==> config.mk <==
export PLATFORM = asap7
export DESIGN_NAME = siso_tx_ctrl
export DESIGN_NICKNAME = d
export VERILOG_FILES = /design/src/rtl/siso_tx_ctrl.sv
export SDC_FILE = /design/constraint.sdc
export NUM_CORES = 1
export LEC_CHECK = 0
export BUFFER_PORTS_ARGS = -buffer_cell BUFx3_ASAP7_75t_R
export CORE_AREA = 1 1 5.1 5.3
export CORNER = BC
export CTS_BUF_LIST = BUFx2_ASAP7_75t_R BUFx4_ASAP7_75t_R BUFx8_ASAP7_75t_R
export CTS_CLUSTER_DIAMETER = 30
export DETAILED_ROUTE_END_ITERATION = 7
export DIE_AREA = 0 0 6.1 6.3
export PLACE_DENSITY = 0.66
export SETUP_SLACK_MARGIN = 2.0
export SLEW_MARGIN = 20
export SYNTH_ARGS = -nofsm -noshare
export SYNTH_HDL_FRONTEND = slang
export SYNTH_SLANG_ARGS = --single-unit
==> constraint.sdc <==
# times in ps, capacitances in fF
create_clock -name C -period 260 [get_ports C]
set_input_delay 52 -clock C [delete_from_list [all_inputs] [get_ports C]]
set_output_delay 52 -clock C [all_outputs]
set_load 5 [all_outputs]
==> src/rtl/siso_tx_ctrl.sv <==
// Serial-out transmit controller: loads a 4-bit word, shifts it LSB first on O with an SH strobe.
// Optional even-parity trailer bit when SISO_PARITY_EN is defined.
module siso_tx_ctrl #(
  parameter int GAP = 0
) (
  input  logic       C,
  input  logic       nCLR,
  input  logic [3:0] D,
  input  logic       LOAD,
  output logic       RDY,
  output logic       O,
  output logic       SH,
  output logic       BUSY,
  output logic       DONE
);

  localparam int DATA_W = 4;
`ifdef SISO_PARITY_EN
  localparam int         SHADOW_W = DATA_W + 1;
  localparam logic [2:0] LAST_CNT = 3'd4;
`else
  localparam int         SHADOW_W = DATA_W;
  localparam logic [2:0] LAST_CNT = 3'd3;
`endif
  localparam logic [2:0] GAP_LAST = (GAP > 0) ? 3'(GAP - 1) : 3'd0;

  typedef enum logic [1:0] {IDLE, SHIFT, GAP_ST} state_t;

  state_t              state, stateNxt;
  logic [2:0]          cnt, cntNxt;
  logic [2:0]          gapCnt, gapCntNxt;
  logic [SHADOW_W-1:0] shadow, shadowNxt, shadowShf;
  logic                oNxt, shNxt, doneNxt;

`ifdef SISO_PARITY_EN
  function automatic logic [SHADOW_W-1:0] packWord(input logic [DATA_W-1:0] w);
    return {^w, w};
  endfunction
`else
  function automatic logic [SHADOW_W-1:0] packWord(input logic [DATA_W-1:0] w);
    return w;
  endfunction
`endif

  assign RDY  = (state == IDLE) & nCLR;
  assign BUSY = (state != IDLE);

  always_comb begin
    stateNxt  = state;
    cntNxt    = cnt;
    gapCntNxt = gapCnt;
    shadowNxt = shadow;
    shadowShf = shadow >> 1;
    oNxt      = 1'b0;
    shNxt     = 1'b0;
    doneNxt   = 1'b0;
    case (state)
      IDLE: begin
        if (LOAD) begin
          shadowNxt = packWord(D);
          oNxt      = D[0];
          shNxt     = 1'b1;
          cntNxt    = 3'd0;
          stateNxt  = SHIFT;
        end
      end
      SHIFT: begin
        // Exit only after the last bit has been visible on O for a full cycle
        if (cnt == LAST_CNT) begin
          doneNxt   = 1'b1;
          gapCntNxt = 3'd0;
          stateNxt  = (GAP > 0) ? GAP_ST : IDLE;
        end else begin
          cntNxt    = cnt + 3'd1;
          oNxt      = shadowShf[0];
          shadowNxt = shadowShf;
          shNxt     = 1'b1;
        end
      end
      GAP_ST: begin
        if (gapCnt == GAP_LAST) stateNxt = IDLE;
        else gapCntNxt = gapCnt + 3'd1;
      end
      default: stateNxt = IDLE;
    endcase
  end

  always_ff @(negedge C or negedge nCLR) begin
    if (!nCLR) begin
      state  <= IDLE;
      cnt    <= 3'd0;
      gapCnt <= 3'd0;
      shadow <= '0;
      O      <= 1'b0;
      SH     <= 1'b0;
      DONE   <= 1'b0;
    end else begin
      state  <= stateNxt;
      cnt    <= cntNxt;
      gapCnt <= gapCntNxt;
      shadow <= shadowNxt;
      O      <= oNxt;
      SH     <= shNxt;
      DONE   <= doneNxt;
    end
  end

endmodule

==> impl_metrics.env, run 1 <==
export IMPL_status="complete, but fails checks"
export IMPL_violations="negative setup slack"
export IMPL_maxSlewViolCount=0
export IMPL_synthArstFlopShare_pct=100
export IMPL_use_m2_pct=6.46
export IMPL_layout_drive_gt1_share_pct=36.3
export IMPL_busiest_layer="M2"
export IMPL_design_area_sq_um=10.2
export IMPL_start_kind="flip-flop"
export IMPL_start_util_pct=42.6
export IMPL_first_global_vias=526
export IMPL_min_path_type="flip-flop to flip-flop"
export IMPL_worst_setup_path_end_kind="output pin"
export IMPL_wirelength_microns=104
export IMPL_leakagePower_nw=4.91
export IMPL_post_place_ws_ps=-6.31
export IMPL_holdPathStages=1
export IMPL_area_growth_pct=46.1
export IMPL_firstDrtPassIters=2
export IMPL_final_cells=110
export IMPL_syn_cell_area_sq_um=6.98
export IMPL_synth_ff_type="DFFASRHQNx1"
export IMPL_p_per_area_nw_per_um2=33800
export IMPL_yosys_warnings=1
export IMPL_path_clk_slew_ps=8
export IMPL_drv_cap=0
export IMPL_power_mw=0.345
export IMPL_cts_root_buf="BUFx2"
export IMPL_dpl_cell_count=97
export IMPL_drt_iter0_drc=21
export IMPL_crit_type="flip-flop to output pin"
export IMPL_m4_usage_pct=3.90
export IMPL_required_ps=208
export IMPL_num_vias=477
export IMPL_drt_antenna_violating_nets=0
export IMPL_avgSynthCellArea_sq_um=0.155
export IMPL_wl_per_cell_microns=0.945
export IMPL_final_fill_count=106
export IMPL_cts_tree="built"
export IMPL_place_gp_congestion=0.485
export IMPL_chipHeight_microns=6.30
export IMPL_ios=12
export IMPL_yosysSeqAreaShare_pct=54.3
export IMPL_dp_hpwl_microns=85.2
export IMPL_fin_skew_ps=2.39
export IMPL_crit_fanout=3
export IMPL_cts_hold_buf=0
export IMPL_grt_max_degree=12
export IMPL_cts_sinks=10
export IMPL_final_common_cell="INVx1"
export IMPL_relSlewSlack_pct=87.1
export IMPL_synth_seq_cells=10
export IMPL_peakVddDrop_uv=5860
export IMPL_grt_use_total_pct=3.76
export IMPL_synthesis_instances=45
export IMPL_final_setup_viol_count=5
export IMPL_coreArea_sq_um=16.4
export IMPL_row_count=15
export IMPL_final_cell_mix="INVx1 (17), BUFx3 (13), DFFASRHQNx1 (10), TIEHIx1 (10)"
export IMPL_cts_buffers=3
export IMPL_final_setup_worst_slack_ps=-41.2
export IMPL_crit_arrival_ps=249
export IMPL_grt_pass1_wl_microns=182
export IMPL_diodes=0
export IMPL_clockBufferDepth=2
export IMPL_synth_cell_types=20
export IMPL_grt_use_m3_pct=6.27
export IMPL_reg2regPathDepth=4
export IMPL_port_buffer_count=11
export IMPL_dieArea_sq_um=38.4
export IMPL_grt_ovfl_total=0
export IMPL_nNetsFinal=89
export IMPL_clk_latency_ps=37
export IMPL_drc=0
export IMPL_rsz0062_at_grt="yes"
export IMPL_fp_dieW_microns=6.10
export IMPL_htree_levels=1
export IMPL_tightest_slew_ps=41.4
export IMPL_vias_per_cell=4.34
export IMPL_placed_cell_area_sq_um=9.39
export IMPL_finalHoldViolCount=0
## final cells by class
| cell class | count | area, sq um | share of cell area [%] |
|---|---|---|---|
| inverters | 9 | 0.437 | 4.29 |
| repair buffers | 15 | 1.43 | 14.0 |
| well taps | 30 | 0.875 | 8.57 |
| flip-flops and latches | 10 | 3.79 | 37.1 |
| clock buffers | 3 | 0.219 | 2.14 |
| tie cells | 10 | 0.437 | 4.29 |
| clock inverters | 10 | 0.437 | 4.29 |
| multi-input cells | 23 | 2.58 | 25.3 |
## metal layers
| metal | part of all wire (%) | up-vias | routed length, microns |
|---|---|---|---|
| M7 | 0 | - | 0 |
| M6 | 0 | 0 | 0 |
| M3 | 44 | 29 | 46 |
| M1 | - | 201 | - |
| M4 | 17 | 8 | 18 |
| M5 | 3.8 | 0 | 4 |
| M2 | 33 | 239 | 34 |
## logic make-up after synthesis
| family | share of synthesized area, % |
|---|---|
| xor+xnor | 2.30 |
| flops | 54.3 |
| other cells | 0.626 |
| buf+inv | 8.98 |
| compound gates | 17.5 |
| simple gates | 16.3 |
## synth_stat cells, drive strengths merged, types with 2 or more instances
master     number  area (sq um)
NAND2           4         0.408
DFFASRHQN      10          3.79
AO21            2         0.175
INV            10         0.481
AOI21           2         0.233
NOR2            2         0.175
AND3            2         0.175
OAI21           2         0.233
OA21            3         0.306
## repair_timing
action | CTS | global route
gates resized for setup | 4 | 0
pin swaps | 1 | 0
endpoints found under the setup margin | 5 | 5
setup buffers | 1 | 0
## registers in the layout (all words and copies together), names as in the netlist
signal  flops
O           1
SH          1
cnt         3
state       1
shadow      3
DONE        1
## metrics by stage
stage | setup TNS [ps] | hold WS (ps) | util, %
after detailed placement | -15.8 | 40.6 | 57.2
after floorplan | 0 | 38.4 | -
after CTS | -141 | 40.8 | 62.2
after global placement | -11.9 | 39.5 | 57.2
after global routing | -161 | 41.6 | 62.2
final | -140 | 40.2 | 62.2
## power breakdown
part	total, mW	switching [mW]	internal [mW]
Combinational	0.175	0.0859	0.0887
Sequential	0.112	0.0217	0.0899
Clock	0.0586	0.0346	0.0239
## worst paths after layout
check | slack, ps | start | to
max | -41 | state[0] | RDY
min | 40 | shadow[2] | shadow[2]
max reg2reg | 91 | state[0] | shadow[3]
min reg2reg | 40 | shadow[2] | shadow[2]
max in group asynchronous | 106 | nCLR | shadow[2]
min in group asynchronous | 143 | nCLR | SH
## worst max-delay path, stage by stage (launching register included)
cell	delay, ps
DFFASRHQNx1	49
AND2x4	19
BUFx6f	13
Power figures use the tool's default switching activity.
==> run 2: changes to the inputs <==
CTS_BUF_LIST = BUFx16f_ASAP7_75t_R   (was BUFx2_ASAP7_75t_R BUFx4_ASAP7_75t_R BUFx8_ASAP7_75t_R)
MAX_ROUTING_LAYER = M5   (was unset)
==> run 2 against run 1 <==
Against the previous run:
- the run still ends with negative setup slack unresolved
- global-route usage increased by 1.6 points
- final cell count is 0.91% lower
- routed wire length is 8.7% higher
- sequential power about the same
- cell area up 6.4%
- core utilization up 4.0 points
- critical path depth did not move
- critical path type unchanged
- register-to-register slack barely moved
- first-iteration DRC count down 43%
- clock skew down 0.84 ps
==> impl_metrics.env, run 2 (synthesis gave the netlist of run 1 again) <==
export IMPL_status="complete, but fails checks"
export IMPL_violations="negative setup slack"
export IMPL_startpoint="state[0]"
export IMPL_dp_hpwl_microns=85.4
export IMPL_start_kind="flip-flop"
export IMPL_fin_skew_ps=1.54
export IMPL_grt_use_m3_pct=7.32
export IMPL_clockBufferDepth=2
export IMPL_grt_pass1_wl_microns=190
export IMPL_vias_per_cell=4.63
export IMPL_holdPathStages=1
export IMPL_grt_ovfl_total=0
export IMPL_clk_latency_ps=33
export IMPL_use_m2_pct=6.99
export IMPL_crit_arrival_ps=245
export IMPL_p_per_area_nw_per_um2=40700
export IMPL_peakVddDrop_uv=11500
export IMPL_firstDrtPassIters=2
export IMPL_final_cell_mix="INVx1 (17), BUFx3 (12), DFFASRHQNx1 (10), TIEHIx1 (10)"
export IMPL_cts_root_buf="BUFx16f"
export IMPL_worst_setup_path_end_kind="output pin"
export IMPL_path_buf_inv=1
export IMPL_start_util_pct=42.6
export IMPL_cp_top_family="flip-flops"
export IMPL_final_common_cell="INVx1"
export IMPL_place_gp_congestion=0.502
export IMPL_rsz0062_at_grt="yes"
export IMPL_wirelength_microns=113
export IMPL_dr_wl_m4_microns=15
export IMPL_setup_tns_final_ps=-117
export IMPL_drc=0
export IMPL_drv_cap=0
export IMPL_row_count=15
export IMPL_m4_usage_pct=2.87
export IMPL_crit_type="flip-flop to output pin"
export IMPL_path_clk_slew_ps=6
export IMPL_final_setup_viol_count=5
export IMPL_reg2regPathDepth=4
export IMPL_cts_buffers=3
export IMPL_finalHoldViolCount=0
export IMPL_critical_path_slowest_cell="DFFASRHQNx1"
export IMPL_hold_end="shadow[2]"
export IMPL_area_growth_pct=55.5
export IMPL_holdCritStartpoint="shadow[2]"
export IMPL_port_buffer_count=11
export IMPL_post_place_ws_ps=-6.35
export IMPL_leakagePower_nw=5.67
export IMPL_r2r_start="state[0]"
export IMPL_crit_fanout=3
export IMPL_fp_dieW_microns=6.10
export IMPL_nNetsFinal=88
export IMPL_drt_iter0_drc=12
export IMPL_drt_antenna_violating_nets=0
export IMPL_cts_sinks=10
export IMPL_tightest_slew_ps=42.2
export IMPL_wl_per_cell_microns=1.04
export IMPL_grt_max_degree=12
export IMPL_htree_levels=1
export IMPL_m3_length_microns=53
export IMPL_power_mw=0.442
export IMPL_coreArea_sq_um=16.4
export IMPL_wl_m2_microns=37
export IMPL_crit_chain="AND2x4 -> BUFx6f"
export IMPL_diodes=0
export IMPL_reg_largest_list="cnt x3, shadow x3"
export IMPL_final_setup_worst_slack_ps=-36.7
export IMPL_slowest_delay_ps=48
export IMPL_cp_num_cells=2
export IMPL_layout_drive_gt1_share_pct=35.4
export IMPL_num_vias=505
export IMPL_dieArea_sq_um=38.4
export IMPL_relSlewSlack_pct=86.8
export IMPL_maxSlewViolCount=0
export IMPL_min_path_type="flip-flop to flip-flop"
export IMPL_required_ps=208
export IMPL_first_global_vias=524
export IMPL_chipHeight_microns=6.30
export IMPL_r2r_setup_slack_ps=92
export IMPL_grt_use_total_pct=5.35
export IMPL_cts_tree="built"
export IMPL_busiest_layer="M3"
export IMPL_ios=12
export IMPL_rr_endpoint="shadow[3]"
export IMPL_postCtsSetupBuffers=0
run 2: repair_timing:
action                                  4_1_cts  5_1_grt
endpoints found under the setup margin        5        5
endpoints found under the hold margin         0        0
hold buffers                                  0        0
pin swaps                                     1        0
gates resized for setup                       4        0
run 2: cell type report:
| type | instances | area (sq um) |
|---|---|---|
| fillers | 101 | 5.54 |
| flip-flops and latches | 10 | 3.79 |
| multi-input cells | 23 | 2.58 |
| repair buffers | 14 | 1.34 |
| clock buffers | 3 | 0.962 |
| well taps | 30 | 0.875 |
| clock inverters | 10 | 0.437 |
| inverters | 9 | 0.437 |
| tie cells | 10 | 0.437 |
run 2: power by group:
part | leakage [nW] | internal, mW | switching [mW]
registers | 1.14 | 0.0902 | 0.0219
clock network | 1.14 | 0.114 | 0.0442
logic | 3.39 | 0.0857 | 0.0866
total | 5.67 | 0.290 | 0.153
run 2: how the worst max path moves through the flow:
| stage | to |
|---|---|
| floorplan | RDY |
| global placement | shadow[3] |
| detailed placement | shadow[3] |
| CTS | RDY |
| global route | RDY |
| finish | RDY |
run 2: stage by stage:
stage	hold WS (ps)	cells	util (%)	instance area (sq um)
after detailed placement	40.3	97	57.2	9.39
after floorplan	38.4	54	-	7.44
after global placement	39.5	97	57.2	9.39
after global routing	40.9	109	66.2	10.9
final	40.0	109	66.2	10.9
after CTS	40.4	109	66.2	10.9
run 2: layer usage:
layer | part of all wire, % | up-vias
M6 | 0 | 0
M7 | 0 | -
M3 | 47 | 31
M5 | 5.3 | 0
M1 | - | 199
M4 | 13 | 10
M2 | 33 | 265
==> run 3: changes to the inputs <==
PLACE_DENSITY = 0.69   (was 0.66)
clock period = 269 ps   (was 260 ps; I/O delays follow)
==> run 3 against run 2 <==
Against the previous run:
- the run still ends with negative setup slack unresolved
- combinational power down 3%
- sequential power down 4%
- count of clock-buffer cells in the layout unchanged
==> impl_metrics.env, run 3 (synthesis gave the netlist of run 1 again) <==
export IMPL_firstDrtPassIters=2
export IMPL_num_vias=484
export IMPL_startpoint="state[0]"
export IMPL_grt_use_total_pct=5.25
export IMPL_post_place_ws_ps=-3.53
export IMPL_layout_drive_gt1_share_pct=36.3
export IMPL_start_util_pct=42.6
export IMPL_cts_tree="built"
export IMPL_final_cells=110
export IMPL_dp_hpwl_microns=87.8
export IMPL_r2r_setup_slack_ps=99
export IMPL_worst_setup_path_end_kind="output pin"
export IMPL_grt_pass1_wl_microns=185
export IMPL_chipHeight_microns=6.30
export IMPL_leakagePower_nw=5.70
export IMPL_crit_fanout=3
export IMPL_finalHoldViolCount=0
export IMPL_first_global_vias=499
export IMPL_cts_root_buf="BUFx16f"
export IMPL_final_setup_viol_count=5
export IMPL_crit_type="flip-flop to output pin"
export IMPL_violations="negative setup slack"
export IMPL_fp_dieW_microns=6.10
export IMPL_place_gp_congestion=0.506
export IMPL_rr_endpoint="shadow[3]"
export IMPL_maxSlewViolCount=0
export IMPL_status="complete, but fails checks"
export IMPL_postCtsSetupBuffers=0
export IMPL_rsz0062_at_grt="yes"
export IMPL_r2r_start="state[0]"
export IMPL_dpl_cell_count=97
export IMPL_crit_arrival_ps=250
export IMPL_drc=0
export IMPL_hold_ws_ps=40.1
export IMPL_start_kind="flip-flop"
export IMPL_final_cell_mix="INVx1 (17), BUFx3 (12), DFFASRHQNx1 (10), TIEHIx1 (10)"
export IMPL_placed_cell_area_sq_um=9.39
export IMPL_vias_per_cell=4.40
export IMPL_min_path_type="flip-flop to flip-flop"
export IMPL_cts_buffers=3
export IMPL_clk_latency_ps=34
export IMPL_cts_sinks=10
export IMPL_row_count=15
export IMPL_required_ps=215
export IMPL_p_per_area_nw_per_um2=39500
export IMPL_grt_max_degree=12
export IMPL_coreArea_sq_um=16.4
export IMPL_grt_ovfl_total=0
export IMPL_wirelength_microns=112
export IMPL_path_clk_slew_ps=6
export IMPL_nNetsFinal=88
export IMPL_fin_skew_ps=1.55
export IMPL_area_growth_pct=56.4
export IMPL_reg_largest_list="cnt x3, shadow x3"
export IMPL_wl_per_cell_microns=1.02
export IMPL_htree_levels=1
export IMPL_tightest_slew_ps=41.0
export IMPL_reg2regPathDepth=4
export IMPL_drt_iter0_drc=13
export IMPL_drt_antenna_violating_nets=0
export IMPL_final_common_cell="INVx1"
export IMPL_final_setup_worst_slack_ps=-35.0
export IMPL_ios=12
export IMPL_crit_path_end="RDY"
export IMPL_relSlewSlack_pct=87.2
export IMPL_dieArea_sq_um=38.4
export IMPL_drv_cap=0
export IMPL_power_mw=0.431
export IMPL_peakVddDrop_uv=8340
export IMPL_port_buffer_count=11
export IMPL_design_area_sq_um=10.9
export IMPL_diodes=0
export IMPL_clockBufferDepth=2
-- run 3: critical path: stages (launching register included) --
cell and delay [ps]:
DFFASRHQNx1 49, AND2x4 20, BUFx6f 13
-- run 3: cell type report --
| class | count | area (sq um) |
|---|---|---|
| Multi-Input combinational cell | 23 | 2.58 |
| Inverter | 9 | 0.437 |
| Timing Repair Buffer | 14 | 1.34 |
| Tap cell | 30 | 0.875 |
| Clock buffer | 3 | 0.962 |
| Sequential cell | 10 | 3.79 |
| Clock inverter | 11 | 0.496 |
| Tie cell | 10 | 0.437 |
| Fill cell | 96 | 5.48 |
-- run 3: worst min-delay path by stage --
stage / startpoint / endpoint / cells past startpoint
6_report: shadow[2] / shadow[2] / 1
5_1_grt: shadow[2] / shadow[2] / 1
4_1_cts: shadow[2] / shadow[2] / 1
3_5_place_dp: shadow[2] / shadow[2] / 1
3_3_place_gp: shadow[2] / shadow[2] / 1
2_1_floorplan: shadow[2] / shadow[2] / 1
-- run 3: per-stage QoR --
stage	setup TNS [ps]	util, %
finish	-106	66.6
global route	-121	66.6
CTS	-108	66.6
detailed placement	-6.30	57.2
global placement	-4.61	57.2
floorplan	0	-
-- run 3: where the power goes --
| group | total (mW) | switching, mW | internal (mW) | leakage, nW |
|---|---|---|---|---|
| clock network | 0.157 | 0.0457 | 0.111 | 1.17 |
| registers | 0.108 | 0.0208 | 0.0871 | 1.14 |
| logic | 0.166 | 0.0834 | 0.0828 | 3.39 |
-- run 3: what timing repair did --
item	CTS	global route
pin swaps	1	0
hold buffers	0	0
gates cloned	0	0
setup endpoints to repair	5	5
resized for setup	4	0
-- run 3: layer usage --
metal,global-route usage [%],up-vias,wire length (microns)
M1,-,200,-
M2,5.83,251,35
M3,7.49,24,55
M4,3.56,9,14
M5,3.26,0,6
M6,-,0,0
M7,-,-,0
